The PDK used here is IHP SG13G2 with a modified .lib file: the timing, capacitance and power values were changed, while the .lef, .gds and wire RC files are unchanged. All results below are for the modified .lib, and differ from what the original PDK gives.

<file path="src/rtl/dmem_pkg.sv">
// Shared definitions for the dmem_sync data memory.
// Holds the access-size encodings carried on size_i and the controller
// state enum. The top module and the testbench both import it.
package dmem_pkg;

    // Access size encodings (size_i)
    localparam logic [1:0] SZ_BYTE = 2'd0;
    localparam logic [1:0] SZ_HALF = 2'd1;
    localparam logic [1:0] SZ_WORD = 2'd2;
    localparam logic [1:0] SZ_RSVD = 2'd3;

    // Controller states
    typedef enum logic [1:0] {
        ST_IDLE = 2'd0,
        ST_WAIT = 2'd1,
        ST_DONE = 2'd2
    } state_t;

endpackage

</file>
<file path="src/rtl/dmem_sync_if.sv">
// Request/response bus of the dmem_sync data memory.
//   req_i      access request, sampled only while busy_o is low
//   we_i       1 = write, 0 = read
//   size_i     0 = byte, 1 = half, 2 = word, 3 = reserved
//   unsigned_i read extension: 1 = zero-extend, 0 = sign-extend
//   addr_i     byte address, little-endian
//   data_i     right-aligned write data
//   busy_o     accepted access in flight
//   valid_o    one-cycle completion pulse
//   data_o     extended read data, 0 for writes and errors
//   err_o      one-cycle pulse for a rejected access
// master = requester side, slave = memory side.
interface dmem_sync_if;
    logic        req_i;
    logic        we_i;
    logic [1:0]  size_i;
    logic        unsigned_i;
    logic [31:0] addr_i;
    logic [31:0] data_i;
    logic        busy_o;
    logic        valid_o;
    logic [31:0] data_o;
    logic        err_o;

    modport master (
        output req_i, we_i, size_i, unsigned_i, addr_i, data_i,
        input  busy_o, valid_o, data_o, err_o
    );

    modport slave (
        input  req_i, we_i, size_i, unsigned_i, addr_i, data_i,
        output busy_o, valid_o, data_o, err_o
    );
endinterface

</file>
<file path="src/rtl/dmem_byte_ram.sv">
// Word-organised storage built from four independent byte lanes.
// Ports:
//   clk    write clock
//   addr   word address (shared by read and write)
//   be     per-lane write enable, lane 0 = bits [7:0]
//   wdata  lane-replicated write data
//   rdata  combinational read of the addressed word
// Contents are not reset.
module dmem_byte_ram #(
    parameter int DEPTH_WORDS = 32,
    localparam int AW = $clog2(DEPTH_WORDS)
) (
    input  logic          clk,
    input  logic [AW-1:0] addr,
    input  logic [3:0]    be,
    input  logic [31:0]   wdata,
    output logic [31:0]   rdata
);

    genvar gi;
    generate
        for (gi = 0; gi < 4; gi++) begin : g_lane
            logic [7:0] lane_mem [DEPTH_WORDS];

            always_ff @(posedge clk) begin
                if (be[gi]) begin
                    lane_mem[addr] <= wdata[8*gi +: 8];
                end
            end

            assign rdata[8*gi +: 8] = lane_mem[addr];
        end
    endgenerate

endmodule

</file>
<file path="src/rtl/dmem_sync.sv">
// Data memory with a fixed, parameterised access latency.
// An accepted request is latched, held for LATENCY edges, then performed
// (write committed or read captured) and reported with a one-cycle
// valid_o or err_o pulse.
// Parameters:
//   DEPTH_WORDS  memory size in 32-bit words (power of two, 4..4096)
//   LATENCY      edges from acceptance to completion (1..7)
// Ports:
//   clk_i  clock, all state changes on the rising edge
//   rst_i  asynchronous active-low reset
//   bus    request/response bus (slave side)
module dmem_sync
    import dmem_pkg::*;
#(
    parameter int DEPTH_WORDS = 32,
    parameter int LATENCY     = 1
) (
    input  logic        clk_i,
    input  logic        rst_i,
    dmem_sync_if.slave  bus
);

    localparam int         AW       = $clog2(DEPTH_WORDS);
    localparam logic [2:0] CNT_INIT = 3'(LATENCY - 1);

    state_t      state_reg;
    logic [2:0]  cnt_reg;
    logic [31:0] addr_reg;
    logic [31:0] wdata_reg;
    logic [1:0]  size_reg;
    logic        we_reg;
    logic        uns_reg;
    logic        busy_reg;
    logic        valid_reg;
    logic        err_reg;
    logic [31:0] rdata_reg;

    logic        complete;
    logic        range_err;
    logic        access_err;
    logic [3:0]  lane_be;
    logic [3:0]  ram_be;
    logic [31:0] lane_wdata;
    logic [31:0] ram_rdata;
    logic [31:0] aligned;
    logic [31:0] read_ext;

    // Any address bit above the array span means the byte is out of range.
    assign range_err = |addr_reg[31:AW+2];

    always_comb begin
        access_err = range_err;
        case (size_reg)
            SZ_HALF: if (addr_reg[0])         access_err = 1'b1;
            SZ_WORD: if (addr_reg[1:0] != 0)  access_err = 1'b1;
            SZ_RSVD:                          access_err = 1'b1;
            default: ;
        endcase
    end

    // The access is performed on the edge where the countdown sits at zero.
    assign complete = (state_reg == ST_WAIT) && (cnt_reg == 3'd0);

    // Lane enables and lane-replicated write data; alignment was already
    // checked, so a half never straddles lanes 1/2.
    always_comb begin
        lane_be    = 4'b0000;
        lane_wdata = 32'd0;
        case (size_reg)
            SZ_BYTE: begin
                lane_be    = 4'b0001 << addr_reg[1:0];
                lane_wdata = {4{wdata_reg[7:0]}};
            end
            SZ_HALF: begin
                lane_be    = addr_reg[1] ? 4'b1100 : 4'b0011;
                lane_wdata = {2{wdata_reg[15:0]}};
            end
            SZ_WORD: begin
                lane_be    = 4'b1111;
                lane_wdata = wdata_reg;
            end
            default: ;
        endcase
    end

    assign ram_be = (complete && we_reg && !access_err) ? lane_be : 4'b0000;

    dmem_byte_ram #(
        .DEPTH_WORDS (DEPTH_WORDS)
    ) u_ram (
        .clk   (clk_i),
        .addr  (addr_reg[AW+1:2]),
        .be    (ram_be),
        .wdata (lane_wdata),
        .rdata (ram_rdata)
    );

    // Bring the addressed lane(s) down to bit 0, then extend.
    assign aligned = ram_rdata >> {addr_reg[1:0], 3'b000};

    always_comb begin
        read_ext = aligned;
        case (size_reg)
            SZ_BYTE: read_ext = {{24{!uns_reg && aligned[7]}},  aligned[7:0]};
            SZ_HALF: read_ext = {{16{!uns_reg && aligned[15]}}, aligned[15:0]};
            default: ;
        endcase
    end

    always_ff @(posedge clk_i or negedge rst_i) begin
        if (!rst_i) begin
            state_reg <= ST_IDLE;
            cnt_reg   <= 3'd0;
            addr_reg  <= 32'd0;
            wdata_reg <= 32'd0;
            size_reg  <= SZ_BYTE;
            we_reg    <= 1'b0;
            uns_reg   <= 1'b0;
            busy_reg  <= 1'b0;
            valid_reg <= 1'b0;
            err_reg   <= 1'b0;
            rdata_reg <= 32'd0;
        end else begin
            case (state_reg)
                ST_IDLE: begin
                    valid_reg <= 1'b0;
                    err_reg   <= 1'b0;
                    rdata_reg <= 32'd0;
                    if (bus.req_i) begin
                        addr_reg  <= bus.addr_i;
                        wdata_reg <= bus.data_i;
                        size_reg  <= bus.size_i;
                        we_reg    <= bus.we_i;
                        uns_reg   <= bus.unsigned_i;
                        cnt_reg   <= CNT_INIT;
                        busy_reg  <= 1'b1;
                        state_reg <= ST_WAIT;
                    end
                end
                ST_WAIT: begin
                    if (cnt_reg == 3'd0) begin
                        busy_reg  <= 1'b0;
                        state_reg <= ST_DONE;
                        if (access_err) begin
                            err_reg   <= 1'b1;
                            rdata_reg <= 32'd0;
                        end else begin
                            valid_reg <= 1'b1;
                            rdata_reg <= we_reg ? 32'd0 : read_ext;
                        end
                    end else begin
                        cnt_reg <= cnt_reg - 3'd1;
                    end
                end
                ST_DONE: begin
                    valid_reg <= 1'b0;
                    err_reg   <= 1'b0;
                    rdata_reg <= 32'd0;
                    state_reg <= ST_IDLE;
                end
                default: begin
                    busy_reg  <= 1'b0;
                    valid_reg <= 1'b0;
                    err_reg   <= 1'b0;
                    rdata_reg <= 32'd0;
                    state_reg <= ST_IDLE;
                end
            endcase
        end
    end

    assign bus.busy_o  = busy_reg;
    assign bus.valid_o = valid_reg;
    assign bus.err_o   = err_reg;
    assign bus.data_o  = rdata_reg;

endmodule

</file>
<file path="src/flat_wrapper.sv">
// flat-port wrapper written by rule: the top's interface ports become plain ports
module dmem_sync_flat import dmem_pkg::*;
#(
    parameter int DEPTH_WORDS = 32,
    parameter int LATENCY     = 1
)
  (clk_i, rst_i, bus_req_i, bus_we_i, bus_size_i, bus_unsigned_i, bus_addr_i, bus_data_i, bus_busy_o, bus_valid_o, bus_data_o, bus_err_o);
  dmem_sync_if bus_i ();
  input  logic clk_i;
  input  logic rst_i;
  input wire logic [$bits(bus_i.req_i)-1:0] bus_req_i;
  input wire logic [$bits(bus_i.we_i)-1:0] bus_we_i;
  input wire logic [$bits(bus_i.size_i)-1:0] bus_size_i;
  input wire logic [$bits(bus_i.unsigned_i)-1:0] bus_unsigned_i;
  input wire logic [$bits(bus_i.addr_i)-1:0] bus_addr_i;
  input wire logic [$bits(bus_i.data_i)-1:0] bus_data_i;
  output wire logic [$bits(bus_i.busy_o)-1:0] bus_busy_o;
  output wire logic [$bits(bus_i.valid_o)-1:0] bus_valid_o;
  output wire logic [$bits(bus_i.data_o)-1:0] bus_data_o;
  output wire logic [$bits(bus_i.err_o)-1:0] bus_err_o;
  assign bus_i.req_i = bus_req_i;
  assign bus_i.we_i = bus_we_i;
  assign bus_i.size_i = bus_size_i;
  assign bus_i.unsigned_i = bus_unsigned_i;
  assign bus_i.addr_i = bus_addr_i;
  assign bus_i.data_i = bus_data_i;
  assign bus_busy_o = bus_i.busy_o;
  assign bus_valid_o = bus_i.valid_o;
  assign bus_data_o = bus_i.data_o;
  assign bus_err_o = bus_i.err_o;
  dmem_sync #(.DEPTH_WORDS(DEPTH_WORDS), .LATENCY(LATENCY)) u_core (.clk_i(clk_i), .rst_i(rst_i), .bus(bus_i));
endmodule
</file>
<file path="config.mk">
export PLATFORM = ihp-sg13g2
export DESIGN_NAME = dmem_sync_flat
export DESIGN_NICKNAME = d
export VERILOG_FILES = /design/src/rtl/dmem_pkg.sv /design/src/rtl/dmem_sync_if.sv /design/src/rtl/dmem_byte_ram.sv /design/src/rtl/dmem_sync.sv /design/src/flat_wrapper.sv
export SDC_FILE = /design/constraint.sdc
export NUM_CORES = 1
export LEC_CHECK = 0
export BUFFER_PORTS_ARGS = -buffer_cell sg13g2_buf_2
export CORE_MARGIN = 20
export CORE_UTILIZATION = 50
export DETAILED_ROUTE_END_ITERATION = 8
export LIB_FILES = /design/modified/sg13g2_stdcell_typ_1p20V_25C.lib
export PLACE_DENSITY = 0.68
export SYNTH_ARGS = -nofsm -noshare
export SYNTH_HDL_FRONTEND = slang
export SYNTH_HIERARCHICAL = 1
export SYNTH_SLANG_ARGS = --single-unit
</file>
<file path="constraint.sdc">
create_clock -name clk_i -period 1.9 [get_ports clk_i]
set_clock_uncertainty 0.2 [all_clocks]
set_input_delay 0 -clock clk_i [delete_from_list [all_inputs] [get_ports clk_i]]
set_output_delay 0 -clock clk_i [all_outputs]
set_load 0.02 [all_outputs]
</file>
<file path="ihp-sg13g2_excerpts/config.mk">
# From ihp-sg13g2/config.mk (excerpt)
# A value set with ?= is a default, which the design's own settings replace.
export DONT_USE_CELLS += \
sg13g2_lgcp_1 \
sg13g2_sighold \
sg13g2_slgcp_1 \
sg13g2_dfrbp_2
export MIN_ROUTING_LAYER    ?= Metal2
export MAX_ROUTING_LAYER    ?= Metal5
</file>
<file path="ihp-sg13g2_excerpts/tech.lef">
# From ihp-sg13g2/lef/sg13g2_tech.lef (excerpt)
LAYER Metal2
  TYPE ROUTING ;
  DIRECTION VERTICAL ;
  PITCH 0.48 ;
  WIDTH 0.20 ;
END Metal2
LAYER Metal3
  TYPE ROUTING ;
  DIRECTION HORIZONTAL ;
  PITCH 0.42 ;
  WIDTH 0.20 ;
END Metal3
LAYER Metal4
  TYPE ROUTING ;
  DIRECTION VERTICAL ;
  PITCH 0.48 ;
  WIDTH 0.20 ;
END Metal4
LAYER Metal5
  TYPE ROUTING ;
  DIRECTION HORIZONTAL ;
  PITCH 0.42 ;
  WIDTH 0.20 ;
END Metal5
# From ihp-sg13g2/lef/sg13g2_stdcell.lef (excerpt)
SITE CoreSite
  CLASS CORE ;
  SIZE 0.48 BY 3.78 ;
END CoreSite
</file>
<file path="ihp-sg13g2_excerpts/setRC.tcl">
# From ihp-sg13g2/setRC.tcl (excerpt)
# kohm/um and pF/um, for estimates until the routed wires are extracted.
set_layer_rc -layer Metal2 -resistance 2.53519E-03 -capacitance 1.69121E-04
set_layer_rc -layer Metal3 -resistance 1.54329E-03 -capacitance 1.82832E-04
set_layer_rc -layer Metal4 -resistance 6.31424E-04 -capacitance 1.66454E-04
set_layer_rc -layer Metal5 -resistance 6.84051E-04 -capacitance 8.57431E-05
set_wire_rc -signal -resistance 2.07259E-03 -capacitance 1.73072E-04
set_wire_rc -clock -resistance 2.48603E-03 -capacitance 1.44812E-04
</file>
<file path="ihp-sg13g2_excerpts/modified/cells.lib">
/* modified .lib: these are not the original PDK's values */
/* Excerpt of the modified library that the flow read. It holds, for a selection of cell families,
   the type with the most total area after synthesis of run 1. It also covers part of the worst
   setup path after layout of run 1. Delay tables are given for some arcs of that path, cut to the
   rows and columns near its slews and loads. Where several tables fit an arc's edges, the slowest
   sets its delay; tables that set no delay on this path are left out. Further tables are examples,
   with their first few index points only. Everything else is left out. */
/* /design/modified/sg13g2_stdcell_typ_1p20V_25C.lib (modified) */
library (sg13g2_stdcell_typ_1p20V_25C) {
  delay_model : table_lookup;
  capacitive_load_unit (1,pf);
  leakage_power_unit : "1pW";
  time_unit : "1ns";
  voltage_unit : "1V";
  nom_voltage : 1.2;
  power_lut_template (POWER_7x7ds1) {
    variable_1 : input_transition_time;
    variable_2 : total_output_net_capacitance;
  }
  lu_table_template (TIMING_DELAY_7x7ds1) {
    variable_1 : input_net_transition;
    variable_2 : total_output_net_capacitance;
  }
  power_lut_template (passive_POWER_7x1ds1) {
    variable_1 : input_transition_time;
  }
  cell (sg13g2_a21oi_1) {
    area : 9.072;
    cell_leakage_power : 76.6996;
    pin (Y) {
      direction : "output";
      function : "!((A1*A2)+B1)";
      timing () {
        related_pin : "A1";
        timing_sense : negative_unate;
        timing_type : combinational;
        cell_rise (TIMING_DELAY_7x7ds1) {
          index_1 ("0.0186, 0.0966, 0.174");
          index_2 ("0.001, 0.0234");
          values ( \
            "0.0497248, 0.189425", \
            "0.0770067, 0.223832", \
            "0.0919408, 0.252759" \
          );
        }
      }
    }
    pin (A1) {
      direction : "input";
      capacitance : 0.0036167;
    }
    pin (A2) {
      direction : "input";
      capacitance : 0.00365939;
    }
    pin (B1) {
      direction : "input";
      capacitance : 0.00345395;
    }
  }
  cell (sg13g2_and2_1) {
    area : 9.072;
    cell_leakage_power : 52.2918;
    pin (X) {
      direction : "output";
      function : "(A*B)";
    }
    pin (A) {
      direction : "input";
      capacitance : 0.00233916;
    }
    pin (B) {
      direction : "input";
      capacitance : 0.00233323;
    }
  }
  cell (sg13g2_and4_2) {
    area : 16.3296;
    pin (X) {
      direction : "output";
      function : "(A*B*C*D)";
      timing () {
        related_pin : "C";
        timing_sense : positive_unate;
        timing_type : combinational;
        cell_rise (TIMING_DELAY_7x7ds1) {
          index_1 ("0.0966, 0.174");
          index_2 ("0.001, 0.0468");
          values ( \
            "0.139034, 0.210628", \
            "0.155902, 0.228324" \
          );
        }
      }
    }
    pin (A) {
      direction : "input";
      capacitance : 0.00218378;
    }
    pin (B) {
      direction : "input";
      capacitance : 0.00229317;
    }
    pin (C) {
      direction : "input";
      capacitance : 0.00229116;
    }
    pin (D) {
      direction : "input";
      capacitance : 0.00229733;
    }
  }
  cell (sg13g2_buf_1) {
    area : 7.2576;
    pin (X) {
      direction : "output";
      function : "A";
      timing () {
        related_pin : "A";
        timing_sense : positive_unate;
        timing_type : combinational;
        cell_fall (TIMING_DELAY_7x7ds1) {
          index_1 ("0.0186, 0.0966");
          index_2 ("0.0234, 0.039, 0.0648");
          values ( \
            "0.0712081, 0.0942308, 0.132111", \
            "0.0938098, 0.116876, 0.154787" \
          );
        }
      }
    }
    pin (A) {
      direction : "input";
      capacitance : 0.00230866;
    }
  }
  cell (sg13g2_buf_8) {
    area : 23.5872;
    cell_leakage_power : 249.368;
    pin (X) {
      direction : "output";
      function : "A";
    }
    pin (A) {
      direction : "input";
      capacitance : 0.0087371;
    }
  }
  cell (sg13g2_dfrbpq_1) {
    area : 48.9888;
    cell_leakage_power : 275.679;
    pin (Q) {
      direction : "output";
      function : "IQ";
      timing () {
        related_pin : "CLK";
        timing_sense : non_unate;
        timing_type : rising_edge;
        cell_fall (TIMING_DELAY_7x7ds1) {
          index_1 ("0.0186, 0.0966");
          index_2 ("0.0234, 0.039");
          values ( \
            "0.161021, 0.187673", \
            "0.190077, 0.216834" \
          );
        }
      }
    }
    pin (CLK) {
      direction : "input";
      capacitance : 0.0026035;
      internal_power () {
        rise_power (passive_POWER_7x1ds1) {
          index_1 ("0.0186, 0.0966, 0.174");
          values ( \
            "0.00927931, 0.00895482, 0.008977" \
          );
        }
      }
    }
    pin (D) {
      direction : "input";
      capacitance : 0.00133444;
    }
    pin (RESET_B) {
      direction : "input";
      capacitance : 0.00478146;
    }
    ff (IQ,IQN) {
      clear : "RESET_B'";
      clocked_on : "CLK";
      next_state : "D";
    }
  }
  cell (sg13g2_inv_1) {
    area : 5.4432;
    cell_leakage_power : 36.5419;
    pin (Y) {
      direction : "output";
      function : "!(A)";
      timing () {
        related_pin : "A";
        timing_sense : negative_unate;
        timing_type : combinational;
        cell_rise (TIMING_DELAY_7x7ds1) {
          index_1 ("0.0186, 0.0966");
          index_2 ("0.001, 0.0234, 0.039");
          values ( \
            "0.0246776, 0.101876, 0.153764", \
            "0.0478001, 0.152855, 0.20681" \
          );
        }
      }
    }
    pin (A) {
      direction : "input";
      capacitance : 0.00275275;
    }
  }
  cell (sg13g2_mux2_1) {
    area : 18.144;
    cell_leakage_power : 125.633;
    pin (X) {
      direction : "output";
      function : "(!S*A0)+(S*A1)";
      timing () {
        related_pin : "S";
        timing_sense : negative_unate;
        timing_type : combinational;
        when : "(A0 * !A1)";
        cell_fall (TIMING_DELAY_7x7ds1) {
          index_1 ("0.174, 0.3294");
          index_2 ("0.001, 0.0234, 0.039");
          values ( \
            "0.12369, 0.165858, 0.189153", \
            "0.14322, 0.185448, 0.208679" \
          );
        }
      }
      internal_power () {
        related_pin : "S";
        rise_power (POWER_7x7ds1) {
          index_1 ("0.0186, 0.0966, 0.174");
          index_2 ("0.001, 0.0234");
          values ( \
            "0.0061722, 0.00643101", \
            "0.00611009, 0.00635578", \
            "0.00608888, 0.00628642" \
          );
        }
      }
    }
    pin (A0) {
      direction : "input";
      capacitance : 0.00255811;
    }
    pin (A1) {
      direction : "input";
      capacitance : 0.00265384;
    }
    pin (S) {
      direction : "input";
      capacitance : 0.00464629;
    }
  }
  cell (sg13g2_nand3_1) {
    area : 9.072;
    cell_leakage_power : 31.3865;
    pin (Y) {
      direction : "output";
      function : "!(A*B*C)";
      internal_power () {
        related_pin : "C";
        rise_power (POWER_7x7ds1) {
          index_1 ("0.0186, 0.0966, 0.174");
          index_2 ("0.001, 0.0234");
          values ( \
            "0.00235165, 0.00236357", \
            "0.00213936, 0.00225689", \
            "0.00219924, 0.00220049" \
          );
        }
      }
    }
    pin (A) {
      direction : "input";
      capacitance : 0.00262059;
    }
    pin (B) {
      direction : "input";
      capacitance : 0.00273864;
    }
    pin (C) {
      direction : "input";
      capacitance : 0.00271104;
    }
  }
  cell (sg13g2_nand4_1) {
    area : 10.8864;
    pin (Y) {
      direction : "output";
      function : "!(A*B*C*D)";
      timing () {
        related_pin : "A";
        timing_sense : negative_unate;
        timing_type : combinational;
        cell_fall (TIMING_DELAY_7x7ds1) {
          index_1 ("0.0966, 0.174");
          index_2 ("0.001, 0.0234");
          values ( \
            "0.056633, 0.183261", \
            "0.069158, 0.205867" \
          );
        }
      }
    }
    pin (A) {
      direction : "input";
      capacitance : 0.00261264;
    }
    pin (B) {
      direction : "input";
      capacitance : 0.00273941;
    }
    pin (C) {
      direction : "input";
      capacitance : 0.00275645;
    }
    pin (D) {
      direction : "input";
      capacitance : 0.0027294;
    }
  }
  cell (sg13g2_nor2_2) {
    area : 10.8864;
    cell_leakage_power : 63.0272;
    pin (Y) {
      direction : "output";
      function : "!(A+B)";
    }
    pin (A) {
      direction : "input";
      capacitance : 0.00615152;
    }
    pin (B) {
      direction : "input";
      capacitance : 0.00594058;
    }
  }
  cell (sg13g2_nor2b_1) {
    area : 9.072;
    pin (Y) {
      direction : "output";
      function : "!(A+!B_N)";
      timing () {
        related_pin : "B_N";
        timing_sense : positive_unate;
        timing_type : combinational;
        cell_rise (TIMING_DELAY_7x7ds1) {
          index_1 ("0.0186, 0.0966");
          index_2 ("0.001, 0.0234");
          values ( \
            "0.0575125, 0.162559", \
            "0.0843432, 0.189588" \
          );
        }
      }
    }
    pin (A) {
      direction : "input";
      capacitance : 0.00309889;
    }
    pin (B_N) {
      direction : "input";
      capacitance : 0.00240189;
    }
  }
  cell (sg13g2_nor3_2) {
    area : 16.3296;
    pin (Y) {
      direction : "output";
      function : "!(A+B+C)";
      timing () {
        related_pin : "A";
        timing_sense : negative_unate;
        timing_type : combinational;
        cell_rise (TIMING_DELAY_7x7ds1) {
          index_1 ("0.0186, 0.0966");
          index_2 ("0.001, 0.0468");
          values ( \
            "0.0558563, 0.21961", \
            "0.0759123, 0.241497" \
          );
        }
      }
    }
    pin (A) {
      direction : "input";
      capacitance : 0.00610527;
    }
    pin (B) {
      direction : "input";
      capacitance : 0.00609691;
    }
    pin (C) {
      direction : "input";
      capacitance : 0.00590616;
    }
  }
  cell (sg13g2_o21ai_1) {
    area : 9.072;
    cell_leakage_power : 50.656;
    pin (Y) {
      direction : "output";
      function : "!((A1+A2)*B1)";
      timing () {
        related_pin : "A1";
        timing_sense : negative_unate;
        timing_type : combinational;
        cell_rise (TIMING_DELAY_7x7ds1) {
          index_1 ("0.0186, 0.0966");
          index_2 ("0.001, 0.0234");
          values ( \
            "0.0782046, 0.261644", \
            "0.111558, 0.299557" \
          );
        }
      }
    }
    pin (A1) {
      direction : "input";
      capacitance : 0.00394471;
    }
    pin (A2) {
      direction : "input";
      capacitance : 0.0039085;
    }
    pin (B1) {
      direction : "input";
      capacitance : 0.00375527;
    }
  }
  cell (sg13g2_or4_1) {
    area : 14.5152;
    cell_leakage_power : 71.9832;
    pin (X) {
      direction : "output";
      function : "(A+B+C+D)";
      timing () {
        related_pin : "A";
        timing_sense : positive_unate;
        timing_type : combinational;
        cell_rise (TIMING_DELAY_7x7ds1) {
          index_1 ("0.0186, 0.0966");
          index_2 ("0.001, 0.0234, 0.039");
          values ( \
            "0.0493115, 0.100149, 0.132404", \
            "0.0807599, 0.131486, 0.163752" \
          );
        }
      }
    }
    pin (A) {
      direction : "input";
      capacitance : 0.00284664;
    }
    pin (B) {
      direction : "input";
      capacitance : 0.00274687;
    }
    pin (C) {
      direction : "input";
      capacitance : 0.00271083;
    }
    pin (D) {
      direction : "input";
      capacitance : 0.00262052;
    }
  }
  cell (sg13g2_tiehi) {
    area : 7.2576;
    cell_leakage_power : 34.259;
    pin (L_HI) {
      direction : "output";
      function : "1";
    }
  }
}
</file>
# results with the modified .lib
# == Use of the excerpt's cells after synthesis of run 1 ==
# synth_cells_by_type
lib_cell,count,area_um2
dfrbpq_1,1132,55455.3
mux2_1,1616,29320.7
nand3_1,455,4127.8
buf_8,130,3066.3
nand4_1,127,1382.6
buf_1,164,1190.2
nor2_2,94,1023.3
or4_1,32,464.5
o21ai_1,45,408.2
a21oi_1,39,353.8
and2_1,23,208.7
inv_1,24,130.6
nor2b_1,10,90.7
nor3_2,3,49.0
tiehi,1,7.3
other types (22),471,5299.1
total,4366,102578.2

# == Slew, load and delay along the final worst setup path of run 1 ==
# Loads are pin plus wire capacitance. Wire resistance can move a delay away from a plain table lookup.
# layout_path_start
path_type,flip-flop to flip-flop
launch_clk_at_ns,0.2680
# layout_arcs
lib_cell,arc,edge_in_out,input_wire_delay_ns,input_slew_ns,fanout,output_load_pF,cell_delay_ns
dfrbpq_1,CLK -> Q,rise -> fall,0.0000,0.0184,2,0.0245,0.1624
nor4_2,B -> Y,fall -> rise,0.0007,0.0624,1,0.0136,0.1570
nand4_1,A -> Y,rise -> fall,0.0003,0.1363,1,0.0051,0.0873
buf_4,A -> X,fall -> fall,0.0000,0.0728,2,0.0238,0.0686
nor3_2,A -> Y,fall -> rise,0.0008,0.0221,3,0.0168,0.1133
and4_2,C -> X,rise -> rise,0.0002,0.1163,4,0.0295,0.1874
nor2b_1,B_N -> Y,rise -> rise,0.0011,0.0675,2,0.0123,0.1271
buf_1,A -> X,rise -> rise,0.0002,0.0983,4,0.0343,0.1181
nand2_1,A -> Y,rise -> fall,0.0016,0.0958,2,0.0116,0.0718
buf_1,A -> X,fall -> fall,0.0001,0.0656,5,0.0429,0.1132
nor2_2,B -> Y,fall -> rise,0.0007,0.0910,8,0.0584,0.1863
mux2_1,S -> X,rise -> fall,0.0016,0.2125,1,0.0030,0.1323
# layout_capture
t_arrival_ns,1.8004
required_ns,1.8690
setup_slack_ns,0.0686

# results with the modified .lib
==> impl_metrics.env, run 1 <==
export IMPL_outcome="finished with violations"
export IMPL_violations="fanout limit"
export IMPL_cp_num_buf_inv=3
export IMPL_cts_buffer_depth=4
export IMPL_min_to="u_core/u_ram/g_lane[1].lane_mem[5][1]"
export IMPL_startpoint_type="flop"
export IMPL_multi_input_area_mm2=0.03988
export IMPL_crit_required_ns=1.87
export IMPL_core_area_mm2=0.2036
export IMPL_synth_warnings=5
export IMPL_layout_drive_gt1_share=0.1144
export IMPL_rows=119
export IMPL_grt_max_degree=17
export IMPL_dieArea_mm2=0.2430
export IMPL_cts_root_buf="buf_16"
export IMPL_ys_seq_area_frac=0.5406
export IMPL_globalplace_congestion=0.4832
export IMPL_layout_nets=6105
export IMPL_port_buffers=105
export IMPL_n_fill_cell=9747
export IMPL_ys_types=37
export IMPL_syn_inst=4366
export IMPL_cp_max_fo=8
export IMPL_arrival_ns=1.80
export IMPL_min_from="u_core/u_ram/g_lane[1].lane_mem[5][1]"
export IMPL_gr_total_overflow=0
export IMPL_worstSetupPathType="flop to flop"
export IMPL_maxSlewHeadroom=0.8375
export IMPL_fp_dieH_um=492.9
export IMPL_combPwrFrac=0.233
export IMPL_grt_pass1_vias=39721
export IMPL_drv_fanout=1
export IMPL_ant_nets=0
export IMPL_intPower_mw=53.47
export IMPL_syn_area_mm2=0.1026
export IMPL_path_clk_slew_ns=0.02
export IMPL_design_area_mm2=0.1220
export IMPL_grt_util_all_layers=0.1156
export IMPL_timing_hold_violations_final=0
export IMPL_placed_area_mm2=0.1094
export IMPL_avgSynthCellArea_um2=23.49
export IMPL_r2r_end="u_core/u_ram/g_lane[0].lane_mem[22][4]"
export IMPL_regArea_mm2=0.05546
export IMPL_worstSkewPairLatency_ns=0.27
export IMPL_worstHoldPathCells=1
export IMPL_slew_viol_final=0
export IMPL_dr_pass1_iters=5
export IMPL_setup_viol_count_final=0
export IMPL_numCtsBuffers=191
export IMPL_worstReg2RegStart="u_core/addr_reg[16]"
export IMPL_drt_wirelength_per_cell_um=36.79
export IMPL_cpPeakStageDelay_ns=0.19
export IMPL_max_freq_mhz=546.0
export IMPL_critical_path_most_common_cell="buf_1"
export IMPL_seqPwrFrac=0.397
export IMPL_cap_violations=0
export IMPL_worst_pin_slew_ns=0.4075
export IMPL_crit_family="simple AND/OR/NAND/NOR gates"
export IMPL_viasPerCell=6.272
export IMPL_power_net_switching_mw=18.75
export IMPL_dp_slack_ns=-0.02610
export IMPL_swShare=0.2597
export IMPL_antenna_found_initial=0
export IMPL_drc=0
export IMPL_ff2ff_path_depth=11
export IMPL_p_leak_nw=3352
export IMPL_diodes=0
export IMPL_drtIter0Drc=2326
export IMPL_peakVddDrop_mv=22.05
export IMPL_regMostFlops="u_core/u_ram/g_lane.lane_mem"
export IMPL_hold_path_class="flop to flop"
export IMPL_ys_seq_elements=1132
export IMPL_cp_cell_sequence="nor4_2 -> nand4_1 -> buf_4 -> nor3_2 -> and4_2 -> nor2b_1 -> buf_1 -> nand2_1 -> buf_1 -> nor2_2 -> mux2_1"
export IMPL_grt_pass1_wl_mm=321.3
export IMPL_clock_sinks=1132
export IMPL_largest_reg_flops=1024
export IMPL_die_w_um=492.9
export IMPL_cts_tree="done"
export IMPL_power_frac_clock=0.370
export IMPL_wl_mm=222.5
export IMPL_ff2ff_setup_slack_ns=0.07
export IMPL_period_share=0.9639
export IMPL_start_util=0.5038
export IMPL_end_kind="flop"
export IMPL_taps=0
export IMPL_areaGrowthSynthToFinish_pct=18.92
export IMPL_power_per_cell_area_mw_per_mm2=592.0
export IMPL_htree_num_levels=5
export IMPL_dp_hpwl_mm=162.4
export IMPL_power_mw=72.22
export IMPL_io_pins=106
export IMPL_fin_crit_ns=1.831
export IMPL_setup_slack_ns=0.06860
export IMPL_vias=37926
export IMPL_cp_slowest_cell="and4_2"
[power groups by stage]
stage / combinational, mW / clock (mW) / sequential (mW)
after global placement: 15.6 / 0 / 28.7
after detailed placement: 15.7 / 0 / 28.7
after floorplan: 10.9 / 0 / 28.5
after CTS: 16.4 / 26.7 / 28.6
final: 16.8 / 26.7 / 28.7
after global routing: 18.0 / 27.6 / 28.7
[cell usage in the layout (no fill, tap or decap), types with 3 or more instances in the layout]
cell / n
mux2_1: 1616
dfrbpq_1: 1127
tiehi: 1024
nand3_1: 455
buf_1: 448
buf_2: 269
buf_16: 205
dlygate4sd3_1: 170
nand4_1: 127
nand2_1: 124
nor2_2: 95
o21ai_1: 45
a21oi_1: 37
buf_4: 36
buf_8: 32
or4_1: 32
nor2_1: 25
inv_1: 24
and2_1: 21
a22oi_1: 20
nand2_2: 19
a21o_1: 17
nand2b_1: 11
or2_1: 10
nor2b_1: 8
nor2b_2: 8
a221oi_1: 8
nor4_2: 6
dfrbpq_2: 5
nor3_2: 4
nand2b_2: 3
[layer usage]
| layer | global-route usage | wire length, um | vias up |
|---|---|---|---|
| Metal3 | 0.1803 | 95370 | 1153 |
| Metal1 | - | - | 18800 |
| Metal4 | 0.007435 | 10570 | 10 |
| Metal5 | 0 | 52 | - |
| Metal2 | 0.2852 | 116500 | 17963 |
[synth_stat cells, drive strengths merged]
| cell | instances | area share |
|---|---|---|
| a21o | 17 | 0.0021 |
| nor3 | 6 | 0.00074 |
| a21oi | 39 | 0.0034 |
| nor2b | 16 | 0.0016 |
| nand4 | 127 | 0.013 |
| a22oi | 20 | 0.0021 |
| o21ai | 45 | 0.0040 |
| nand2b | 14 | 0.0014 |
| a221oi | 8 | 0.0011 |
| dfrbpq | 1132 | 0.54 |
| buf | 503 | 0.069 |
| nor2 | 120 | 0.012 |
| or2 | 10 | 0.00088 |
| nand2 | 143 | 0.011 |
| mux2 | 1617 | 0.29 |
| and2 | 23 | 0.0020 |
| inv | 26 | 0.0016 |
| or4 | 33 | 0.0047 |
| nand3b | 1 | 0.00012 |
| nand3 | 455 | 0.040 |
| tiehi | 1 | 0.000071 |
| nor4 | 8 | 0.0014 |
| and4 | 2 | 0.00028 |
[cell families after synthesis]
kind of cell / count (synthesis) / share of synthesized area
mux: 1617 / 0.2860
compound gates: 129 / 0.01278
simple gates: 958 / 0.08948
buf+inv: 529 / 0.07102
other cells: 1 / 0.00007075
flops: 1132 / 0.5406
[metrics by stage]
stage | cells | TNS, ns | utilization | hold slack [ns]
final | 6047 | 0 | 0.5991 | 0.02022
after floorplan | 5389 | 0 | - | -0.1253
after global placement | 5646 | 0 | 0.5375 | -0.07343
after detailed placement | 5646 | -0.2663 | 0.5375 | -0.07330
after global routing | 6047 | -0.2160 | 0.5991 | 0.02457
after CTS | 6022 | 0 | 0.5969 | 0.02267
[repair_timing]
action | CTS | global route
setup buffers | 0 | 25
gates resized for setup | 2 | 26
setup endpoints to repair | 18 | 986
hold buffers | 170 | 0
hold endpoints to repair | 159 | 0
pin swaps | 1 | 24
[final cells by class]
cell class | count | share of cell area
sequential | 1132 | 0.4547
multi-input combinational | 2704 | 0.3269
timing repair buffer | 955 | 0.07989
clock buffer | 205 | 0.07623
tie | 1024 | 0.06092
inverter | 26 | 0.001309
clock inverter | 1 | 0.00008924
[how the worst max path moves through the flow]
stage                              startpoint                                      to  slack [ns]  cells past startpoint
after floorplan            u_core/addr_reg[3]                   u_core/bus.data_o[21]        0.39                     14
after global placement     u_core/addr_reg[2]                   u_core/bus.data_o[25]       0.007                     14
after detailed placement   u_core/addr_reg[2]                   u_core/bus.data_o[16]       -0.03                     14
after CTS                  u_core/addr_reg[3]                   u_core/bus.data_o[12]        0.01                     13
after global routing      u_core/addr_reg[16]  u_core/u_ram/g_lane[0].lane_mem[18][6]       -0.01                     12
final                     u_core/addr_reg[16]  u_core/u_ram/g_lane[0].lane_mem[22][4]        0.07                     11
Power figures use the tool's default switching activity.
==> run 2: changes to the inputs <==
PLACE_DENSITY = 0.79   (was 0.68)
# results with the modified .lib
==> run 2 against run 1 <==
Against the previous run:
- the run ends with fanout limit, setup timing unresolved
- die area unchanged
- utilization shrank 0.17 points
- flip-flop and latch count is the same
- clock-buffer cell count stayed put
- total power is 0.21% higher
==> impl_metrics.env, run 2 (synthesis gave the netlist of run 1 again) <==
export IMPL_grt_max_degree=17
export IMPL_core_area_mm2=0.2036
export IMPL_grt_pass1_wl_mm=329.2
export IMPL_timing_hold_violations_final=0
export IMPL_taps=0
export IMPL_regMostFlops="u_core/u_ram/g_lane.lane_mem"
export IMPL_rows=119
export IMPL_fp_dieH_um=492.9
export IMPL_die_w_um=492.9
export IMPL_arrival_ns=1.88
export IMPL_critical_path_most_common_cell="mux2_1"
export IMPL_slew_viol_final=0
export IMPL_cts_buffer_depth=4
export IMPL_violations="fanout limit, setup timing"
export IMPL_vias=39164
export IMPL_dr_pass1_iters=5
export IMPL_outcome="finished with violations"
export IMPL_drtIter0Drc=3041
export IMPL_cp_num_buf_inv=5
export IMPL_viasPerCell=6.505
export IMPL_startpoint_type="flop"
export IMPL_regArea_mm2=0.05546
export IMPL_period_share=1.016
export IMPL_p_leak_nw=3408
export IMPL_hold_path_class="flop to flop"
export IMPL_n_fill_cell=9372
export IMPL_cts_root_buf="buf_16"
export IMPL_htree_num_levels=5
export IMPL_dp_hpwl_mm=159.4
export IMPL_power_per_cell_area_mw_per_mm2=595.0
export IMPL_crit_family="simple AND/OR/NAND/NOR gates"
export IMPL_end_kind="flop"
export IMPL_globalplace_congestion=0.4801
export IMPL_layout_drive_gt1_share=0.1121
export IMPL_peakVddDrop_mv=17.59
export IMPL_gr_total_overflow=0
export IMPL_swShare=0.2636
export IMPL_power_net_switching_mw=19.08
export IMPL_dieArea_mm2=0.2430
export IMPL_intPower_mw=53.29
export IMPL_ant_nets=0
export IMPL_drv_fanout=1
export IMPL_setup_viol_count_final=7
export IMPL_largest_reg_flops=1024
export IMPL_worst_pin_slew_ns=0.6099
export IMPL_worstSetupPathType="flop to flop"
export IMPL_setup_slack_ns=-0.03030
export IMPL_grt_pass1_vias=40383
export IMPL_power_frac_clock=0.370
export IMPL_rsz0062_at_grt="yes"
export IMPL_grt_util_all_layers=0.1174
export IMPL_numCtsBuffers=191
export IMPL_dr_wl_metal4_mm=18.90
export IMPL_seqPwrFrac=0.397
export IMPL_metal2_length_mm=111.8
export IMPL_final_cell_mix="1,616 x mux2_1, 1,128 x dfrbpq_1, 1,024 x tiehi"
export IMPL_drc=0
export IMPL_cts_tree="done"
export IMPL_postLayoutCoreUtil=0.5974
export IMPL_cpPeakStageDelay_ns=0.21
export IMPL_antenna_found_initial=2
export IMPL_whs_ns=0.02036
export IMPL_maxSlewHeadroom=0.7568
export IMPL_cp_cell_sequence="buf_8 -> buf_2 -> buf_2 -> mux2_1 -> nand3_1 -> nand4_1 -> or4_1 -> mux2_1 -> mux2_1 -> nor2b_1 -> o21ai_1 -> buf_4 -> buf_1 -> o21ai_1"
export IMPL_port_buffers=105
export IMPL_combPwrFrac=0.233
export IMPL_worstSkewPairLatency_ns=0.26
export IMPL_final_common_cell="mux2_1"
export IMPL_fin_crit_ns=1.930
export IMPL_path_clk_slew_ns=0.02
export IMPL_io_pins=106
export IMPL_clock_sinks=1132
export IMPL_areaGrowthSynthToFinish_pct=18.58
export IMPL_dr_wl_metal3_mm=95.91
export IMPL_start_util=0.5038
export IMPL_crit_required_ns=1.85
export IMPL_drt_wirelength_per_cell_um=37.75
export IMPL_wl_mm=227.3
export IMPL_cap_violations=0
export IMPL_cp_max_fo=8
export IMPL_cp_slowest_cell="or4_1"
export IMPL_layout_nets=6078
export IMPL_max_freq_mhz=518.1
export IMPL_multi_input_area_mm2=0.03989
==> run 2: worst reg2reg max path, delay by kind of cell, from the launching register on <==
kind | cells | stage delay (ns)
AO/OA/AOI/OAI | 2 | 0.26
flip-flops | 1 | 0.15
AND/OR/NAND/NOR | 4 | 0.48
buffers and inverters | 5 | 0.43
multiplexers | 3 | 0.32
==> run 2: path summary, 6_finish.rpt <==
path	from	to	slack, ns	cells after the start
min in group asynchronous	rst_i	u_core/bus.data_o[15]	0.32	4
min reg2reg	u_core/u_ram/g_lane[0].lane_mem[11][4]	u_core/u_ram/g_lane[0].lane_mem[11][4]	0.02	1
max reg2reg	u_core/addr_reg[3]	u_core/bus.data_o[14]	-0.03	14
max in group asynchronous	rst_i	u_core/bus.data_o[28]	0.48	7
max	u_core/addr_reg[3]	u_core/bus.data_o[14]	-0.03	14
min	u_core/u_ram/g_lane[0].lane_mem[11][4]	u_core/u_ram/g_lane[0].lane_mem[11][4]	0.02	1
==> run 2: timing repair <==
action,CTS,global route
hold buffers,180,0
resized for setup,2,38
setup buffers,0,19
pin swaps,0,25
endpoints found under the setup margin,70,877
hold endpoints to repair,143,0
==> run 2: metal layers <==
layer	vias up	global-route usage	share of wire
Metal5	-	0.0002634	0.0028
Metal2	18396	0.2832	0.49
Metal1	18767	-	-
Metal4	85	0.01688	0.083
Metal3	1916	0.1804	0.42
==> run 2: through the flow <==
stage | instances | TNS [ns] | setup slack [ns] | power (mW) | cell area, um^2
6_report | 6021 | -0.1161 | -0.03030 | 72.37 | 121600
5_1_grt | 6021 | -0.6768 | -0.04538 | 74.17 | 121600
4_1_cts | 6002 | 0 | 0.01292 | 71.17 | 121300
3_5_place_dp | 5616 | -3.432 | -0.2113 | 43.82 | 109100
3_3_place_gp | 5616 | -3.912 | -0.1908 | 43.58 | 109100
2_1_floorplan | 5389 | 0 | 0.3941 | 39.39 | 110000
==> run 2: layout make-up <==
type / instances / area share
sequential: 1132 / 0.4560
multi-input combinational: 2704 / 0.3279
inverter: 26 / 0.001313
antenna: 1 / 0.00004475
timing repair buffer: 928 / 0.07712
tie: 1024 / 0.06110
clock buffer: 205 / 0.07645
clock inverter: 1 / 0.00008950
==> run 2: power by group through the flow <==
stage               clock [mW]  sequential [mW]  combinational [mW]
detailed placement           0             28.7                15.1
floorplan                    0             28.5                10.9
global route              27.6             28.7                17.8
global placement             0             28.7                14.9
finish                    26.8             28.7                16.9
CTS                       26.6             28.6                16.0
==> run 3: changes to the inputs <==
ABC_AREA = 1   (was default)
# results with the modified .lib
==> run 3 against run 2 <==
Against the previous run:
- the run still ends with fanout limit, setup timing unresolved
- combinational power is 47% lower
- non-clock buffer count is 325 higher
- utilization is 0.060 points higher
- setup slack better by 0.014 ns
- total power is 12% lower
- synthesized cell count is 60% higher
- clock-buffer cell count stayed put
- sequential share of layout area is 1.7 points lower
- clock power hardly changed
- largest cell class unchanged
==> impl_metrics.env, run 3 <==
export IMPL_outcome="finished with violations"
export IMPL_violations="fanout limit, setup timing"
export IMPL_avgSynthCellArea_um2=15.30
export IMPL_cpPeakStageDelay_ns=0.34
export IMPL_grt_util_all_layers=0.1283
export IMPL_min_from="u_core/bus.data_o[8]"
export IMPL_ant_nets=0
export IMPL_startpoint_type="flop"
export IMPL_rsz0062_at_grt="yes"
export IMPL_wl_mm=258.5
export IMPL_r2r_end="u_core/u_ram/g_lane[3].lane_mem[25][0]"
export IMPL_viasPerCell=6.182
export IMPL_diodes=0
export IMPL_largest_reg_flops=1024
export IMPL_cp_max_fo=8
export IMPL_drc=0
export IMPL_synthTopCellsByCount="2,412 x nand2_1, 1,132 x dfrbpq_1, 1,047 x o21ai_1"
export IMPL_io_pins=106
export IMPL_path_clk_slew_ns=0.02
export IMPL_final_cell_mix="2,404 x nand2_1, 1,128 x dfrbpq_1, 1,047 x o21ai_1"
export IMPL_max_freq_mhz=521.7
export IMPL_fp_dieH_um=502.5
export IMPL_htree_num_levels=5
export IMPL_synth_main_ff_cell="dfrbpq_1"
export IMPL_crit_family="simple AND/OR/NAND/NOR gates"
export IMPL_drt_wirelength_per_cell_um=29.33
export IMPL_dp_hpwl_mm=178.8
export IMPL_vias=54479
export IMPL_ys_types=31
export IMPL_ys_seq_elements=1132
export IMPL_cp_num_buf_inv=6
export IMPL_cts_tree="done"
export IMPL_worstHoldPathCells=2
export IMPL_layout_nets=8870
export IMPL_slew_viol_final=0
export IMPL_whs_ns=0.01124
export IMPL_clock_sinks=1132
export IMPL_synth_top_area_cell="dfrbpq_1"
export IMPL_power_per_cell_area_mw_per_mm2=504.8
export IMPL_antenna_found_initial=1
export IMPL_core_area_mm2=0.2114
export IMPL_setup_slack_ns=-0.01666
export IMPL_fin_crit_ns=1.917
export IMPL_startpoint="u_core/addr_reg[1]"
export IMPL_cts_root_buf="buf_16"
export IMPL_taps=0
export IMPL_min_to="u_core/bus.data_o[8]"
export IMPL_worstSetupPathType="flop to flop"
export IMPL_arrival_ns=1.80
export IMPL_rows=121
export IMPL_worstSkewPairLatency_ns=0.28
export IMPL_cp_slowest_cell="o21ai_1"
export IMPL_ys_seq_area_frac=0.5184
export IMPL_peakVddDrop_mv=22.21
export IMPL_syn_inst=6991
export IMPL_hold_path_class="flop to flop"
export IMPL_synth_top_area_share=0.5184
export IMPL_grt_pass1_vias=52011
export IMPL_layout_drive_gt1_share=0.07093
export IMPL_worst_pin_slew_ns=0.5210
export IMPL_syn_area_mm2=0.1070
export IMPL_dieArea_mm2=0.2525
export IMPL_synth_most_common_cell="nand2_1"
export IMPL_cap_violations=0
export IMPL_numCtsBuffers=191
export IMPL_period_share=1.009
export IMPL_cp_cell_sequence="inv_8 -> nand2_2 -> nand2_2 -> nand3_1 -> nor2_2 -> and2_2 -> nand3_1 -> nor2b_1 -> buf_4 -> buf_4 -> buf_2 -> nand3_1 -> buf_4 -> buf_2 -> o21ai_1"
export IMPL_grt_pass1_wl_mm=383.0
export IMPL_p_leak_nw=3377
export IMPL_drtIter0Drc=4584
export IMPL_gr_total_overflow=0
export IMPL_crit_required_ns=1.79
export IMPL_synth_area_top_cells="dfrbpq_1 52%, nand2_1 16%, o21ai_1 8.9%"
export IMPL_postLayoutCoreUtil=0.5980
export IMPL_final_common_cell="nand2_1"
export IMPL_port_buffers=105
export IMPL_maxSlewHeadroom=0.7922
export IMPL_start_util=0.5060
export IMPL_drv_fanout=1
export IMPL_globalplace_congestion=0.5037
export IMPL_setup_viol_count_final=1
export IMPL_timing_hold_violations_final=0
export IMPL_synth_warnings=5
export IMPL_n_fill_cell=10593
export IMPL_dr_pass1_iters=5
export IMPL_end_kind="flop"
export IMPL_die_w_um=502.5
export IMPL_ff2ff_path_depth=15
export IMPL_cts_buffer_depth=4
export IMPL_ff2ff_setup_slack_ns=-0.02
export IMPL_worstReg2RegStart="u_core/addr_reg[1]"
export IMPL_areaGrowthSynthToFinish_pct=18.20
export IMPL_grt_max_degree=17
export IMPL_regMostFlops="u_core/u_ram/g_lane.lane_mem"
run 3: repair_timing:
| item | CTS | global route |
|---|---|---|
| setup buffers | 0 | 8 |
| hold buffers | 197 | 2 |
| resized for setup | 0 | 39 |
| endpoints found under the hold margin | 159 | 2 |
| endpoints found under the setup margin | 0 | 407 |
run 3: cell type report:
cell class	count	area, um^2	area share
sequential	1132	55460	0.4387
timing repair buffer	1253	11730	0.09275
clock buffer	205	9299	0.07355
multi-input combinational	4903	40760	0.3224
inverter	294	1742	0.01378
clock inverter	1	10.89	0.00008610
tie	1024	7432	0.05878
run 3: where the power goes:
group	total [mW]	internal [mW]	switching, mW
logic	9.03	2.52	6.51
registers	27.9	27.6	0.283
clock network	26.9	19.2	7.74
total	63.8	49.3	14.5
run 3: cells by family after synthesis:
kind of cell / Yosys count / share of synthesized area
AOI/OAI and AO/OA: 1081 / 0.09192
other: 1 / 0.00006785
DFF: 1132 / 0.5184
and+or+nand+nor: 3780 / 0.2814
buffers and inverters: 955 / 0.1010
muxes: 42 / 0.007124
run 3: how the worst max path moves through the flow:
stage | endpoint | slack (ns) | depth (start not counted)
after floorplan | u_core/u_ram/g_lane[1].lane_mem[11][0] | 0.56 | 16
after global placement | u_core/bus.data_o[26] | 0.03 | 22
after detailed placement | u_core/bus.data_o[10] | 0.02 | 19
after CTS | u_core/bus.data_o[10] | 0.02 | 19
after global routing | u_core/u_ram/g_lane[3].lane_mem[25][0] | -0.03 | 15
final | u_core/u_ram/g_lane[3].lane_mem[25][0] | -0.02 | 15
run 3: per-layer routing:
metal,wire length (um),share of wire,global-route usage
Metal3,105800,0.41,0.1888
Metal5,560,0.0022,0.0005220
Metal4,29450,0.11,0.02399
Metal2,122700,0.47,0.3140
run 3: per-stage QoR:
stage	cell area, um^2	setup WS, ns	TNS [ns]	cells	total power, mW
5_1_grt	126400	-0.03340	-0.05220	8812	65.23
2_1_floorplan	114400	0.5595	0	8014	32.64
4_1_cts	126200	0.02290	0	8802	62.97
3_3_place_gp	113700	0.03082	0	8399	35.81
3_5_place_dp	113700	0.01708	0	8399	35.92
6_report	126400	-0.01666	-0.01666	8812	63.83
run 3: tightest hold or removal path: stages (launching register included):
cell and delay [ns]:
dfrbpq_1 0.13, nand2_1 0.03, nand2_1 0.03
